**src/rtl/parking_button_conditioner.sv**
```systemverilog
// Six-button input stage: sync, debounce, one pulse per accepted press, serialised by fixed priority.
// Optional auto-repeat on add1..add4 when AUTO_REPEAT_EN is defined.

module pbc_debounce #(
`ifdef AUTO_REPEAT_EN
  parameter bit REP_EN        = 1'b0,
  parameter int REPEAT_CYCLES = 2,
`endif
  parameter int DEBOUNCE_CYCLES = 2
) (
  input  logic clk,
  input  logic rst,
  input  logic btn,
  output logic set_pend
);
  localparam int CW = $clog2(DEBOUNCE_CYCLES);

  logic [1:0]    sync_q, sync_d;
  logic          stable_q, stable_d;
  logic [CW-1:0] cnt_q, cnt_d;

  always_comb begin
    sync_d   = {sync_q[0], btn};
    stable_d = stable_q;
    cnt_d    = '0;
    if (sync_q[1] != stable_q) begin
      if (cnt_q == CW'(DEBOUNCE_CYCLES - 1)) stable_d = sync_q[1];
      else                                   cnt_d    = cnt_q + 1'b1;
    end
  end

  always_ff @(posedge clk or posedge rst) begin
    if (rst) begin
      sync_q   <= '0;
      stable_q <= 1'b0;
      cnt_q    <= '0;
    end else begin
      sync_q   <= sync_d;
      stable_q <= stable_d;
      cnt_q    <= cnt_d;
    end
  end

`ifdef AUTO_REPEAT_EN
  localparam int RW = $clog2(REPEAT_CYCLES);
  logic [RW-1:0] rep_q, rep_d;
  logic          rep_hit;

  // Counter runs only while held; both the rise and the release leave it at zero.
  always_comb begin
    rep_d   = '0;
    rep_hit = 1'b0;
    if (REP_EN && stable_q && stable_d) begin
      if (rep_q == RW'(REPEAT_CYCLES - 1)) rep_hit = 1'b1;
      else                                 rep_d   = rep_q + 1'b1;
    end
  end

  always_ff @(posedge clk or posedge rst) begin
    if (rst) rep_q <= '0;
    else     rep_q <= rep_d;
  end

  assign set_pend = (~stable_q & stable_d) | rep_hit;
`else
  assign set_pend = ~stable_q & stable_d;
`endif
endmodule

module parking_button_conditioner #(
  parameter int DEBOUNCE_CYCLES = 500000,
  parameter int REPEAT_CYCLES   = 50000000
) (
  input  logic clk,
  input  logic rst,
  input  logic btn_add1,
  input  logic btn_add2,
  input  logic btn_add3,
  input  logic btn_add4,
  input  logic btn_rst1,
  input  logic btn_rst2,
  output logic add1,
  output logic add2,
  output logic add3,
  output logic add4,
  output logic rst1,
  output logic rst2,
  output logic pending_any
);
  localparam int NUM_BTN = 6;

  if (DEBOUNCE_CYCLES < 2 || REPEAT_CYCLES < 2) begin : g_bad_param
    $error("parking_button_conditioner: DEBOUNCE_CYCLES and REPEAT_CYCLES must be >= 2");
  end

  // Bit 0 is the highest priority (add1), bit 5 the lowest (rst2).
  logic [NUM_BTN-1:0] btn_raw, set_pend;
  logic [NUM_BTN-1:0] pend_q, pend_d, grant;
  logic [NUM_BTN-1:0] out_q, out_d;
  logic               pany_q, pany_d;

  assign btn_raw = {btn_rst2, btn_rst1, btn_add4, btn_add3, btn_add2, btn_add1};

  for (genvar i = 0; i < NUM_BTN; i++) begin : g_btn
    pbc_debounce #(
`ifdef AUTO_REPEAT_EN
      .REP_EN          (i < 4),
      .REPEAT_CYCLES   (REPEAT_CYCLES),
`endif
      .DEBOUNCE_CYCLES (DEBOUNCE_CYCLES)
    ) u_db (
      .clk      (clk),
      .rst      (rst),
      .btn      (btn_raw[i]),
      .set_pend (set_pend[i])
    );
  end

  // New sets are OR-ed in after the grant is removed, so a same-edge set survives the drain.
  always_comb begin
    grant  = pend_q & (~pend_q + 1'b1);
    pend_d = (pend_q & ~grant) | set_pend;
    out_d  = grant;
    pany_d = |pend_d;
  end

  always_ff @(posedge clk or posedge rst) begin
    if (rst) begin
      pend_q <= '0;
      out_q  <= '0;
      pany_q <= 1'b0;
    end else begin
      pend_q <= pend_d;
      out_q  <= out_d;
      pany_q <= pany_d;
    end
  end

  assign {rst2, rst1, add4, add3, add2, add1} = out_q;
  assign pending_any = pany_q;
endmodule

```
**config.mk**
```make
export PLATFORM = asap7
export DESIGN_NAME = parking_button_conditioner
export DESIGN_NICKNAME = d
export VERILOG_FILES = /design/src/rtl/parking_button_conditioner.sv
export SDC_FILE = /design/constraint.sdc
export NUM_CORES = 1
export LEC_CHECK = 0
export BUFFER_PORTS_ARGS = -buffer_cell BUFx2_ASAP7_75t_R
export CORE_ASPECT_RATIO = 1.4
export CORE_MARGIN = 1.5
export CORE_UTILIZATION = 45
export CORNER = BC
export DETAILED_ROUTE_END_ITERATION = 7
export PLACE_DENSITY = 0.65
export RECOVER_POWER = 50
export SKIP_CTS_REPAIR_TIMING = 1
export SLEW_MARGIN = 20
export SYNTH_ARGS = -nofsm -noshare
export SYNTH_HDL_FRONTEND = slang
export SYNTH_SLANG_ARGS = --single-unit
export TNS_END_PERCENT = 30
```
**constraint.sdc**
```tcl
# times in ps, capacitances in fF
create_clock -name clk -period 260 [get_ports clk]
set_input_delay 13 -clock clk [delete_from_list [all_inputs] [get_ports clk]]
set_output_delay 13 -clock clk [all_outputs]
set_load 10 [all_outputs]
```
**asap7_excerpts/config.mk**
```make
# From asap7/config.mk (excerpt)
# The design's config.mk overrides what is set with ?=.
export DONT_USE_CELLS          = *x1p*_ASAP7* *xp*_ASAP7*
export DONT_USE_CELLS          += SDF* ICG*
export IO_PLACER_H             ?= M4
export IO_PLACER_V             ?= M5
export PLACE_DENSITY ?= 0.60
export MIN_ROUTING_LAYER       ?= M2
export MIN_CLK_ROUTING_LAYER   ?= M4
export MAX_ROUTING_LAYER       ?= M7
```
**asap7_excerpts/tech.lef**
```lef
# From asap7/lef/asap7_tech_1x_201209.lef (excerpt)
LAYER M2
  TYPE ROUTING ;
  DIRECTION HORIZONTAL ;
  WIDTH 0.018 ;
  PITCH 0.045 0.036 ;
END M2
LAYER M3
  TYPE ROUTING ;
  DIRECTION VERTICAL ;
  PITCH 0.036 ;
  WIDTH 0.018 ;
END M3
LAYER M4
  TYPE ROUTING ;
  DIRECTION HORIZONTAL ;
  PITCH 0.048 ;
  WIDTH 0.024 ;
END M4
LAYER M5
  TYPE ROUTING ;
  DIRECTION VERTICAL ;
  PITCH 0.048 ;
  WIDTH 0.024 ;
END M5
LAYER M6
  TYPE ROUTING ;
  DIRECTION HORIZONTAL ;
  PITCH 0.064 ;
  WIDTH 0.032 ;
END M6
LAYER M7
  TYPE ROUTING ;
  DIRECTION VERTICAL ;
  PITCH 0.064 ;
  WIDTH 0.032 ;
  TYPE ROUTING ;
  DIRECTION VERTICAL ;
END M7
# From asap7/lef/asap7sc7p5t_28_R_1x_220121a.lef (excerpt)
SITE asap7sc7p5t
  CLASS CORE ;
  SIZE 0.054 BY 0.270 ;
END asap7sc7p5t
```
**asap7_excerpts/setRC.tcl**
```tcl
# From asap7/setRC.tcl (excerpt)
# Resistance in kohm and capacitance in fF, per um of wire. Final timing uses extracted values instead.
set_layer_rc -layer M2 -resistance 4.62311E-02 -capacitance 1.84542E-01
set_layer_rc -layer M3 -resistance 3.63251E-02 -capacitance 1.53955E-01
set_layer_rc -layer M4 -resistance 2.03083E-02 -capacitance 1.89434E-01
set_layer_rc -layer M5 -resistance 1.93005E-02 -capacitance 1.71593E-01
set_layer_rc -layer M6 -resistance 1.18619E-02 -capacitance 1.76146E-01
set_layer_rc -layer M7 -resistance 1.25311E-02 -capacitance 1.47030E-01
set_wire_rc -signal -resistance 3.23151E-02 -capacitance 1.73323E-01
set_wire_rc -clock -resistance 5.13971E-02 -capacitance 1.44549E-01
```
**asap7_excerpts/cells.lib**
```liberty
/* An excerpt, not the whole library; the values are those that the flow read. It holds, for a
   selection of cell families, the type with the most total area after synthesis of run 1. It also
   covers part of the worst setup path after layout of run 1. Delay tables are given for some arcs
   of that path, cut to the rows and columns near its slews and loads. All files have the units and
   conditions of the first. Everything else is left out. */
/* asap7/lib/NLDM/asap7sc7p5t_SIMPLE_RVT_FF_nldm_211120.lib.gz */
library (asap7sc7p5t_SIMPLE_RVT_FF_nldm_250407) {
  delay_model : table_lookup;
  capacitive_load_unit (1,ff);
  leakage_power_unit : "1pW";
  time_unit : "1ps";
  voltage_unit : "1V";
  nom_temperature : 0;
  nom_voltage : 0.77;
  operating_conditions (FF_0.77_0) {
    process : 1;
    temperature : 0;
    voltage : 0.77;
  }
  lu_table_template (delay_template_7x7) {
    variable_1 : input_net_transition;
    variable_2 : total_output_net_capacitance;
  }
  cell (AND2x2_ASAP7_75t_R) {
    area : 0.08748;
    pin (Y) {
      direction : output;
      function : "(A * B)";
      max_capacitance : 92.16;
      timing () {
        related_pin : "B";
        timing_sense : positive_unate;
        timing_type : combinational;
        cell_rise (delay_template_7x7) {
          index_1 ("5, 10");
          index_2 ("1.44, 2.88");
          values ( \
            "14.5526, 17.064", \
            "16.0074, 18.5079" \
          );
        }
      }
    }
    pin (A) {
      direction : input;
      capacitance : 0.565527;
    }
    pin (B) {
      direction : input;
      capacitance : 0.577011;
    }
  }
  cell (AND3x1_ASAP7_75t_R) {
    area : 0.08748;
    cell_leakage_power : 64.4823;
    leakage_power () {
      value : 64.4823;
    }
    pin (Y) {
      direction : output;
      function : "(A * B * C)";
      max_capacitance : 46.08;
    }
    pin (A) {
      direction : input;
      capacitance : 0.653322;
    }
    pin (B) {
      direction : input;
      capacitance : 0.612447;
    }
    pin (C) {
      direction : input;
      capacitance : 0.645417;
    }
  }
  cell (NAND2x1_ASAP7_75t_R) {
    area : 0.08748;
    cell_leakage_power : 73.0228;
    leakage_power () {
      value : 73.0228;
    }
    pin (Y) {
      direction : output;
      function : "(!A) + (!B)";
      max_capacitance : 46.08;
    }
    pin (A) {
      direction : input;
      capacitance : 1.07898;
    }
    pin (B) {
      direction : input;
      capacitance : 1.08055;
    }
  }
  cell (OR4x1_ASAP7_75t_R) {
    area : 0.10206;
    pin (Y) {
      direction : output;
      function : "(A) + (B) + (C) + (D)";
      max_capacitance : 46.08;
      timing () {
        related_pin : "C";
        timing_sense : positive_unate;
        timing_type : combinational;
        cell_fall (delay_template_7x7) {
          index_1 ("10, 20, 40");
          index_2 ("2.88, 5.76");
          values ( \
            "33.4832, 41.4054", \
            "35.2469, 43.1719", \
            "38.3894, 46.3987" \
          );
        }
      }
    }
    pin (A) {
      direction : input;
      capacitance : 0.65693;
    }
    pin (B) {
      direction : input;
      capacitance : 0.613645;
    }
    pin (C) {
      direction : input;
      capacitance : 0.612334;
    }
    pin (D) {
      direction : input;
      capacitance : 0.630443;
    }
  }
  cell (OR5x1_ASAP7_75t_R) {
    area : 0.11664;
    pin (Y) {
      direction : output;
      function : "(A) + (B) + (C) + (D) + (E)";
      max_capacitance : 46.08;
      timing () {
        related_pin : "C";
        timing_sense : positive_unate;
        timing_type : combinational;
        cell_fall (delay_template_7x7) {
          index_1 ("20, 40");
          index_2 ("2.88, 5.76");
          values ( \
            "40.7989, 49.2955", \
            "44.1566, 52.6885" \
          );
        }
      }
    }
    pin (A) {
      direction : input;
      capacitance : 0.56734;
    }
    pin (B) {
      direction : input;
      capacitance : 0.522478;
    }
    pin (C) {
      direction : input;
      capacitance : 0.520474;
    }
    pin (D) {
      direction : input;
      capacitance : 0.52088;
    }
    pin (E) {
      direction : input;
      capacitance : 0.561649;
    }
  }
  cell (XOR2x2_ASAP7_75t_R) {
    area : 0.16038;
    cell_leakage_power : 157.72;
    leakage_power () {
      value : 157.72;
    }
    pin (Y) {
      direction : output;
      function : "(A * !B) + (!A * B)";
      max_capacitance : 92.16;
      timing () {
        related_pin : "B";
        timing_sense : non_unate;
        timing_type : combinational;
        cell_rise (delay_template_7x7) {
          index_1 ("20, 40, 80");
          index_2 ("1.44, 2.88");
          values ( \
            "28.3523, 30.9757", \
            "32.7811, 35.3928", \
            "39.2371, 41.8523" \
          );
        }
      }
    }
    pin (A) {
      direction : input;
      capacitance : 0.995826;
    }
    pin (B) {
      direction : input;
      capacitance : 1.08174;
    }
  }
}
/* asap7/lib/NLDM/asap7sc7p5t_SEQ_RVT_FF_nldm_220123.lib */
library (asap7sc7p5t_SEQ_RVT_FF_nldm_220123) {
  lu_table_template (delay_template_7x7) {
    variable_1 : input_net_transition;
    variable_2 : total_output_net_capacitance;
  }
  cell (DFFASRHQNx1_ASAP7_75t_R) {
    area : 0.37908;
    leakage_power () {
      value : 190.671;
    }
    pin (QN) {
      direction : output;
      function : "IQN";
      max_capacitance : 46.08;
      timing () {
        related_pin : "CLK";
        timing_sense : non_unate;
        timing_type : rising_edge;
        cell_fall (delay_template_7x7) {
          index_1 ("10, 20");
          index_2 ("2.88, 5.76, 11.52");
          values ( \
            "48.2945, 57.9249, 73.4601", \
            "51.0991, 60.73, 76.2625" \
          );
        }
      }
    }
    pin (CLK) {
      direction : input;
      capacitance : 0.503152;
    }
    pin (D) {
      direction : input;
      capacitance : 0.623429;
    }
    pin (RESETN) {
      direction : input;
      capacitance : 0.802909;
    }
    pin (SETN) {
      direction : input;
      capacitance : 1.16446;
    }
    ff (IQN,IQNN) {
      clear : "!SETN";
      clocked_on : "CLK";
      next_state : "!D";
      preset : "!RESETN";
    }
  }
}
```
Use of the excerpt's cells after synthesis of run 1.
Cells by type: DFFASRHQNx1 (number 145, area of all instances 54.967 um^2); AND3x1 (number 85, area of all instances 7.436 um^2); NAND2x1 (number 77, area of all instances 6.736 um^2); XOR2x2 (number 23, area of all instances 3.689 um^2); AND2x2 (number 29, area of all instances 2.537 um^2); OR5x1 (number 17, area of all instances 1.983 um^2); OR4x1 (number 18, area of all instances 1.837 um^2); types not in the excerpt (24) (number 227, area of all instances 19.581 um^2); total (number 621, area of all instances 98.765 um^2).

Slew, load and delay along the final worst setup path of run 1. With extracted wires. A load is pins plus wire; the timer also models wire resistance, so a delay can differ from the table's value at that load.

Path type: register to register. Launch clock arrival: 61.8 ps.

Arcs: DFFASRHQNx1 (pins CLK->QN, transitions rise->fall, input wire delay 0.0 ps, input transition 11.3 ps, fanout 4, output load 3.48 fF, arc delay 50.6 ps, arrival at the output 112.4 ps); OR5x1 (pins C->Y, transitions fall->fall, input wire delay 0.2 ps, input transition 30.5 ps, fanout 7, output load 5.63 fF, arc delay 50.1 ps, arrival at the output 162.7 ps); OR4x1 (pins B->Y, transitions fall->fall, input wire delay 1.1 ps, input transition 37.9 ps, fanout 7, output load 5.30 fF, arc delay 44.4 ps, arrival at the output 208.2 ps); OR4x1 (pins C->Y, transitions fall->fall, input wire delay 0.7 ps, input transition 34.4 ps, fanout 3, output load 3.15 fF, arc delay 38.0 ps, arrival at the output 246.9 ps); XOR2x2 (pins B->Y, transitions fall->rise, input wire delay 0.5 ps, input transition 23.3 ps, fanout 1, output load 0.59 fF, arc delay 27.5 ps, arrival at the output 275.0 ps); AND2x2 (pins B->Y, transitions rise->rise, input wire delay 0.0 ps, input transition 6.8 ps, fanout 1, output load 0.76 fF, arc delay 13.9 ps, arrival at the output 288.9 ps).

Data arrival time: 289.0 ps. Data required time: 310.8 ps. Slack: 21.8 ps.

==> reports/metrics.yaml, run 1 <==
synth:
  ys_top_cells_by_area: "DFFASRHQNx1, AND3x1, NAND2x1, XOR2x2, OR3x1"
  synth_xor_area_share_pct: 4.06
  syn-cell-area_um2: 98.8
  yosysSeqAreaShare_pct: 55.7
  synth_compound_area_share_pct: 5.54
  ys_warn_count: 1
  synth_cell_types: 31
  synth-seq-cells: 145
  syn_inst: 621
  synthAdderAreaFrac_pct: 0
  syn_area_per_cell_um2: 0.159
  synth_largest_area_cell: "DFFASRHQNx1"
  synth_top_area_share_pct: 55.7
  synthSimpleGateAreaFrac_pct: 31.4
  synth_comb_area_leader: "simple AND/OR/NAND/NOR gates"
clock_tree:
  cts_max_level: 4
  clock_latency_ps: 63
  cts_tree: "built"
  clock_path_buffers: 2
  cts_root_buffer: "BUFx4"
  clkSlewWorstSetupHoldPaths_ps: 12
  numCtsBuffers: 17
  cts_sinks: 145
floorplan:
  ios: 15
  fp.dieH_um: 20.5
  initial_utilization_pct: 45.8
  rows: 64
  die_x_um: 15.5
  core_area_um2: 216
  die-area_um2: 319
power:
  power_frac_clock_pct: 57.8
  peakVddDrop_uv: 5290
  power_density_mw_per_mm2: 12300
  power_leakage_nw: 52.5
  switching_share_pct: 27.8
  power_frac_seq_pct: 35.5
  p_comb_share_pct: 6.7
  p_int_mw: 1.04
  power.switching_mw: 0.401
  total_power_mw: 1.44
critical_path:
  cpMaxStageDelayCell: "DFFASRHQNx1"
  rrSetupSlack_ps: 22
  crit_type: "flop to flop"
  cp_cell_sequence: "OR5x1, OR4x1, OR4x1, XOR2x2, AND2x2"
  arrival_ps: 289
  cp.required_ps: 311
  start_kind: "flop"
  crit_buf_inv: 0
  critPathTopFamily: "simple AND/OR/NAND/NOR gates"
  crit_path_end_kind: "flop"
  path_common_cell: "OR4x1"
  critPathMaxFanout: 7
  slowest_delay_ps: 51
drt:
  drt_iter0_markers: 115
  wl_m4_um: 86
  drt-total-wl_um: 1570
  ant_nets: 0
  wire_per_inst_um: 1.61
  routed_via_density: 6.43
  drt_first_pass_iters: 4
  drc_errors: 0
  m3_length_um: 881
  vias: 6258
  wirelength_m2_um: 576
timing:
  period_share_pct: 91.6
  fin_skew_ps: 4.53
  hold_violations: 0
  slew_headroom_pct: -0.168
  fin_hold_ws_ps: 7.44
  setup_tns_ps: 0
  layout_setup_ws_ps: 21.8
  fmax_mhz: 4200
  rsz0062_at_grt: "false"
  final.min_clock_period_ps: 238
  maxSlewViolCount: 11
  worst_pin_slew_ps: 321
  setup-violations-final: 0
place:
  port_buffers: 14
  dp_hpwl_um: 1100
  dp_slack_ps: 22.6
  dp.cells: 907
  finalWeightedCongestion: 0.547
global_routing:
  grt_pass1_wl_um: 2650
  first_global_vias: 5864
  grt_max_degree: 57
  grtUsageTotal_pct: 6.05
  grt-ovfl-total: 0
layout:
  antennaDiodeCount: 0
  nets: 840
  final_cell_mix: "DFFASRHQNx1, TIEHIx1, AND3x1"
  drive_gt1_share_pct: 23.3
  instances_no_fill: 973
  syn2layout_area_growth_pct: 19.1
min_path:
  hp-class: "input pin to flop"
run_status:
  violations: "max-capacitance violations, max-slew violations"
  status: "finished, violations left"
flow_run:
  cap_violations: 1
==> layer usage <==
metal  GRT usage, %  vias up  share of wire [%]
M3             13.0      228                 56
M1                -     2404                  -
M4             1.86       27                5.5
M6                0        0                  0
M7                0        -                  0
M2             12.8     3599                 37
M5             1.77        0                1.7
==> cell type report <==
| cell class | count | area [µm²] |
|---|---|---|
| clock inverter | 7 | 0.554 |
| sequential | 145 | 55.0 |
| multi-input combinational | 411 | 40.5 |
| clock buffer | 25 | 4.68 |
| fill | 1080 | 97.9 |
| timing repair buffer | 62 | 4.68 |
| tap | 128 | 3.73 |
| inverter | 50 | 2.19 |
| tie | 145 | 6.34 |
==> power groups by stage <==
stage / clock, mW / combinational, mW / sequential, mW
2_1_floorplan: 0 / 0.0712 / 0.524
3_3_place_gp: 0 / 0.0851 / 0.523
3_5_place_dp: 0 / 0.0859 / 0.523
4_1_cts: 0.845 / 0.0863 / 0.512
5_1_grt: 0.870 / 0.103 / 0.512
6_report: 0.833 / 0.0972 / 0.512
==> registers in the layout, summed over array words and instances (netlist names) <==
name and count:
g_btn.u_db.cnt_q 114, pend_q 6, out_q 6, g_btn.u_db.sync_q 12
g_btn.u_db.stable_q 6, pending_any 1
==> synthesized netlist by cell type <==
| cell | number |
|---|---|
| AND4x1 | 13 |
| BUFx3 | 3 |
| AND3x2 | 1 |
| NOR2x1 | 18 |
| OAI21x1 | 26 |
| AOI21x1 | 3 |
| OA31x2 | 1 |
| AND2x2 | 29 |
| XOR2x2 | 23 |
| OR4x1 | 18 |
| XNOR2x2 | 2 |
| AO32x1 | 2 |
| AO21x1 | 2 |
| OR2x4 | 3 |
| OR5x1 | 17 |
| TIEHIx1 | 1 |
| OR4x2 | 1 |
| OR5x2 | 1 |
| OA211x2 | 6 |
| OA21x2 | 6 |
| NAND3x1 | 1 |
| DFFASRHQNx1 | 145 |
| AND3x1 | 85 |
| AND5x1 | 3 |
| INVx1 | 50 |
| NAND2x1 | 77 |
| AO221x1 | 1 |
| OR3x4 | 2 |
| BUFx2 | 11 |
| OR3x1 | 42 |
| OR2x2 | 28 |
==> worst register-to-register path, stage delays in order, from the launching register on <==
cell and delay [ps]:
DFFASRHQNx1 51, OR5x1 50, OR4x1 46, OR4x1 39, XOR2x2 28, AND2x2 14
==> stage by stage <==
stage	util, %	area (µm²)
3_5_place_dp	51.1	110
2_1_floorplan	-	105
4_1_cts	53.5	115
3_3_place_gp	51.1	110
6_report	54.6	118
5_1_grt	54.6	118
==> kinds of logic after synthesis <==
| group | after synthesis |
|---|---|
| compound gates | 47 |
| xor+xnor | 25 |
| buf+inv | 64 |
| flops | 145 |
| other cells | 1 |
| simple gates | 339 |
==> worst paths after layout <==
check | startpoint | endpoint | depth (start not counted)
min reg2reg | g_btn[1].u_db.sync_q[0] | g_btn[1].u_db.sync_q[1] | 1
min in group asynchronous | rst | g_btn[0].u_db.cnt_q[18] | 5
max | g_btn[0].u_db.cnt_q[2] | g_btn[0].u_db.cnt_q[16] | 5
min | btn_add2 | g_btn[1].u_db.sync_q[0] | 6
max in group asynchronous | rst | g_btn[3].u_db.cnt_q[9] | 6
max reg2reg | g_btn[0].u_db.cnt_q[2] | g_btn[0].u_db.cnt_q[16] | 5
No activity file was read; power rests on OpenSTA's default activity.
==> run 2: changes to the inputs <==
==> constraint.sdc (replaced) <==
# times in ps, capacitances in fF
create_clock -name clk -period 260 [get_ports clk]
set_input_delay 52 -clock clk [delete_from_list [all_inputs] [get_ports clk]]
set_output_delay 52 -clock clk [all_outputs]
set_load 10 [all_outputs]
==> run 2 against run 1 <==
Net effect:
- the run now ends clean
- via count is 1.6% lower
- worst hold slack better by 3.9 ps
- core utilization is 0.78 points lower
- cell count is 2.5% lower
- cell area is 1.4% lower
- clock-buffer cell count is 1 higher
- register-to-register slack worse by 6 ps
- clock skew is 0.37 ps higher
- routed wire length is 0.45% lower
- combinational power is 7.1% lower
- critical endpoint unchanged
==> reports/metrics.yaml, run 2 (synthesis results as in run 1) <==
timing:
  setup_tns_ps: 0
  worst_pin_slew_ps: 290
  final.min_clock_period_ps: 245
  fin_skew_ps: 4.90
  fmax_mhz: 4090
  setup-violations-final: 0
  hold_violations: 0
  maxSlewViolCount: 0
  period_share_pct: 94.1
  rsz0062_at_grt: "false"
  slew_headroom_pct: 9.52
critical_path:
  worstReg2RegEnd: "g_btn[0].u_db.cnt_q[16]"
  arrival_ps: 293
  crit_path_end_kind: "flop"
  cp_cell_sequence: "OR5x1, OR4x1, OR4x1, XOR2x2, AND2x2"
  start_kind: "flop"
  rrSetupSlack_ps: 15
  cpMaxStageDelayCell: "DFFASRHQNx1"
  ff2ff_path_depth: 5
  critPathMaxFanout: 7
  path_common_cell: "OR4x1"
  cp.required_ps: 308
  slowest_delay_ps: 52
  crit_type: "flop to flop"
  regToRegStartpoint: "g_btn[0].u_db.cnt_q[2]"
layout:
  final_cell_mix: "DFFASRHQNx1, TIEHIx1, AND3x1"
  regMostFlops: "g_btn.u_db.cnt_q"
  nets: 819
  drive_gt1_share_pct: 21.1
  antennaDiodeCount: 0
  syn2layout_area_growth_pct: 17.4
  top_regs: "g_btn.u_db.cnt_q: 114 flops, g_btn.u_db.sync_q: 12 flops"
  final_area_um2: 116
  largest_reg_flops: 114
  final_util_pct: 53.8
floorplan:
  initial_utilization_pct: 45.8
  die_x_um: 15.5
  rows: 64
  core_area_um2: 216
  ios: 15
  fp.dieH_um: 20.5
  die-area_um2: 319
power:
  power_frac_seq_pct: 35.9
  power_frac_clock_pct: 57.8
  p_int_mw: 1.05
  power_density_mw_per_mm2: 12300
  peakVddDrop_uv: 4220
  power.switching_mw: 0.382
  p_comb_share_pct: 6.3
  switching_share_pct: 26.7
  power_leakage_nw: 51.5
drt:
  wire_per_inst_um: 1.65
  vias: 6157
  routed_via_density: 6.49
  drt-total-wl_um: 1560
  drt_iter0_markers: 126
  drc_errors: 0
  ant_nets: 0
  drt_first_pass_iters: 4
place:
  finalWeightedCongestion: 0.541
  dp_hpwl_um: 1130
  port_buffers: 14
  post_dp_cell_area_um2: 110
clock_tree:
  numCtsBuffers: 17
  cts_root_buffer: "BUFx4"
  cts_max_level: 4
  clock_latency_ps: 63
  clock_path_buffers: 2
  cts_sinks: 145
  clkSlewWorstSetupHoldPaths_ps: 12
  cts_tree: "built"
min_path:
  hp-class: "input pin to flop"
  holdPathStages: 3
  min_to: "g_btn[1].u_db.sync_q[0]"
  hold_start: "btn_add2"
global_routing:
  first_global_vias: 5782
  grt_max_degree: 47
  grt-ovfl-total: 0
  grtUsageTotal_pct: 6.15
  grt_pass1_wl_um: 2640
run_status:
  status: "completed"
flow_run:
  cap_violations: 0
run 2: power groups by stage:
stage / combinational (mW) / sequential (mW) / clock (mW)
finish: 0.0903 / 0.513 / 0.825
global route: 0.0964 / 0.513 / 0.864
CTS: 0.0869 / 0.513 / 0.836
detailed placement: 0.0865 / 0.523 / 0
global placement: 0.0855 / 0.523 / 0
floorplan: 0.0712 / 0.524 / 0
run 2: worst max path at each step:
| stage | from | endpoint | slack (ps) | cells past startpoint |
|---|---|---|---|---|
| 3_3_place_gp | g_btn[0].u_db.cnt_q[2] | g_btn[0].u_db.cnt_q[16] | 25 | 5 |
| 2_1_floorplan | g_btn[4].u_db.cnt_q[0] | g_btn[4].u_db.cnt_q[16] | 17 | 6 |
| 5_1_grt | g_btn[0].u_db.cnt_q[2] | g_btn[0].u_db.cnt_q[16] | 11 | 5 |
| 6_report | g_btn[0].u_db.cnt_q[2] | g_btn[0].u_db.cnt_q[16] | 15 | 5 |
| 3_5_place_dp | g_btn[0].u_db.cnt_q[2] | g_btn[0].u_db.cnt_q[16] | 22 | 5 |
| 4_1_cts | g_btn[0].u_db.cnt_q[2] | g_btn[0].u_db.cnt_q[16] | 18 | 5 |
run 2: final cells by class:
type / count / area [µm²]
clock inverters: 3 / 0.233
inverters: 50 / 2.19
tie cells: 145 / 6.34
multi-input cells: 411 / 40.5
well taps: 128 / 3.73
clock buffers: 26 / 4.86
fillers: 1149 / 99.6
repair buffers: 41 / 3.15
flip-flops and latches: 145 / 55.0
run 2: routing by layer:
metal  track usage (%)  part of all wire, %  wire length [µm]
M4                2.16                  5.6                88
M7                   0                    0                 0
M6                   0                 0.13                 2
M2                12.7                   37               579
M3                13.4                   56               871
M5                1.56                  1.4                22
run 2: metrics by stage:
step | worst slack, ps | cells | total power [mW] | hold slack, ps
5_1_grt | 11.1 | 949 | 1.47 | 7.37
3_3_place_gp | 25.3 | 908 | 0.608 | 31.4
3_5_place_dp | 22.2 | 908 | 0.610 | 31.4
6_report | 15.4 | 949 | 1.43 | 11.4
2_1_floorplan | 17.0 | 765 | 0.595 | 30.8
4_1_cts | 18.4 | 937 | 1.44 | -13.9
run 2: critical path, delay by kind of cell (launching register included):
| kind | cells | cell delay, ps |
|---|---|---|
| XOR/XNOR | 1 | 28 |
| flip-flops | 1 | 52 |
| AND/OR/NAND/NOR | 4 | 148 |
==> run 3: changes to the inputs <==
Settings changed: ABC_AREA set to 1, PLACE_DENSITY 0.65 to not set.
Clock period 260 ps to 310 ps, I/O delays scaled along.
==> run 3 against run 2 <==
Net effect:
- the flow now finishes with violations (max-capacitance violations)
- first-iteration DRC count decreased by 45%
- synthesized cell count increased by 29%
- critical endpoint is now g_btn[2].u_db.cnt_q[15]
- non-clock buffer count decreased by 18
- worst setup slack improved by 76 ps
- total power decreased by 13%
- global-route usage about the same
- flip-flop and latch count unchanged
- via count increased by 7.6%
- sequential share of layout area decreased by 5.6 points
- clock-buffer cell count unchanged
- die area increased by 13%
==> reports/metrics.yaml, run 3 <==
clock_tree:
  cts_sinks: 145
  cts_max_level: 4
  clock_path_buffers: 2
  cts_tree: "built"
  clkSlewWorstSetupHoldPaths_ps: 13
  cts_root_buffer: "BUFx4"
  clock_latency_ps: 63
  numCtsBuffers: 17
critical_path:
  crit_path_end_kind: "asynchronous set/reset pin"
  start_kind: "input pin"
  cp.required_ps: 386
  arrival_ps: 295
  startpoint: "rst"
  regToRegStartpoint: "g_btn[4].u_db.cnt_q[4]"
  crit_type: "input pin to asynchronous set/reset pin"
  critPathMaxFanout: 52
synth:
  synth_largest_area_cell: "DFFASRHQNx1"
  syn_inst: 800
  yosysSeqAreaShare_pct: 48.0
  ys_top_cells_by_count: "DFFASRHQNx1, INVx1, NAND2x1"
  syn-cell-area_um2: 115
  synth_cell_types: 33
  ys_warn_count: 1
  syn_area_per_cell_um2: 0.143
  yosysMostFrequentCell: "DFFASRHQNx1"
  async_reset_ff_share_pct: 100
  synth-seq-cells: 145
  ys_top_cells_by_area: "DFFASRHQNx1, NAND2x1, AND3x1, NOR2x1, INVx1"
  synth_top_area_share_pct: 48.0
  synth_ff_type: "DFFASRHQNx1"
min_path:
  hp-class: "input pin to flop"
  hold_start: "btn_add3"
place:
  finalWeightedCongestion: 0.535
  dp_hpwl_um: 1260
  port_buffers: 14
power:
  power_density_mw_per_mm2: 9450
  p_comb_share_pct: 6.0
  switching_share_pct: 27.6
  peakVddDrop_uv: 3870
  power_frac_clock_pct: 59.6
  power_frac_seq_pct: 34.4
  power.switching_mw: 0.343
  p_int_mw: 0.899
  power_leakage_nw: 58.4
  total_power_mw: 1.24
floorplan:
  initial_utilization_pct: 45.7
  fp.dieH_um: 21.9
  die_x_um: 16.5
  die-area_um2: 361
  rows: 69
  core_area_um2: 250
  ios: 15
drt:
  ant_nets: 0
  wirelength_m2_um: 664
  drt_first_pass_iters: 3
  drt-total-wl_um: 1690
  wire_per_inst_um: 1.50
  drc_errors: 0
  drt_iter0_markers: 69
  vias: 6625
  m3_length_um: 937
  wl_m4_um: 65
  routed_via_density: 5.87
timing:
  hold_violations: 0
  fin_skew_ps: 4.35
  maxSlewViolCount: 0
  slew_headroom_pct: 2.37
  setup_tns_ps: 0
  final.min_clock_period_ps: 219
  rsz0062_at_grt: "false"
  worst_pin_slew_ps: 312
  fmax_mhz: 4570
  period_share_pct: 70.6
  setup-violations-final: 0
layout:
  final_cell_mix: "DFFASRHQNx1, TIEHIx1, INVx1"
  nets: 987
  final_util_pct: 52.5
  syn2layout_area_growth_pct: 14.7
  largest_reg_flops: 114
  drive_gt1_share_pct: 17.2
  top_regs: "g_btn.u_db.cnt_q: 114 flops, g_btn.u_db.sync_q: 12 flops"
  antennaDiodeCount: 0
  regMostFlops: "g_btn.u_db.cnt_q"
global_routing:
  grtUsageTotal_pct: 6.15
  m4_usage_pct: 1.61
  grt_pass1_wl_um: 2960
  grt_use_m3_pct: 13.5
  first_global_vias: 6650
  m2_usage_pct: 13.1
  grt-ovfl-total: 0
  grt_max_degree: 53
  grt.busiest_layer: "M3"
run_status:
  violations: "max-capacitance violations"
  status: "finished, violations left"
flow_run:
  cap_violations: 1
## run 3: cell types whose count changed after synthesis, moves of 17 or more
cell / change
INVx1: +76
NOR2x1: +69
OR3x1: -41
NAND2x1: +34
AO21x1: +21
AOI21x1: +19
NAND3x1: +19
OR5x1: -17
## run 3: logic make-up (layout without fill, tap and decap cells)
family	after synthesis	in the layout	share of synthesized area, %
and+or+nand+nor	418	418	36.7
DFF	145	145	48.0
buffers and inverters	141	188	5.83
AOI/OAI and AO/OA	81	81	7.52
xor gates and xnor gates	14	14	1.97
other	1	145	0.0382
## run 3: critical path, cell delays in order
cell and delay [ps]:
BUFx2 11, INVx1 126, BUFx2 74
## run 3: layout make-up
| class | instances | area [µm²] |
|---|---|---|
| clock inverter | 5 | 0.437 |
| tap | 138 | 4.02 |
| multi-input combinational | 513 | 52.9 |
| sequential | 145 | 55.0 |
| tie | 145 | 6.34 |
| inverter | 134 | 5.99 |
| clock buffer | 26 | 5.07 |
| fill | 1354 | 119 |
| timing repair buffer | 23 | 1.68 |
## run 3: final timing paths
path	end	slack, ps	cells after the start
worst max-delay path	g_btn[2].u_db.cnt_q[15]	91	3
worst min-delay path	g_btn[2].u_db.sync_q[0]	9	2
worst max register to register	g_btn[4].u_db.cnt_q[18]	112	7
worst min register to register	g_btn[1].u_db.sync_q[1]	29	1
max in group clk	add1	110	2
min in group asynchronous	g_btn[3].u_db.sync_q[0]	79	2
## run 3: power groups by stage
stage	clock, mW	sequential (mW)	combinational, mW
floorplan	0	0.436	0.0656
global placement	0	0.437	0.0743
detailed placement	0	0.437	0.0746
CTS	0.750	0.427	0.0746
global route	0.771	0.428	0.0809
finish	0.740	0.427	0.0750
## run 3: metrics by stage
stage / worst slack (ps) / cell area, µm² / hold WS, ps / std cells
2_1_floorplan: 118 / 121 / 30.8 / 944
3_3_place_gp: 117 / 126 / 31.2 / 1092
3_5_place_dp: 115 / 126 / 31.1 / 1092
4_1_cts: 105 / 131 / -5.72 / 1123
5_1_grt: 75.3 / 131 / 4.77 / 1129
6_report: 91.2 / 131 / 8.79 / 1129
## run 3: per-layer routing
layer  up-vias  part of all wire, %
M1        2720                    -
M2        3750                   39
M3         133                   55
M4          22                  3.8
M5           0                  1.4
M6           0                    0
M7           -                    0
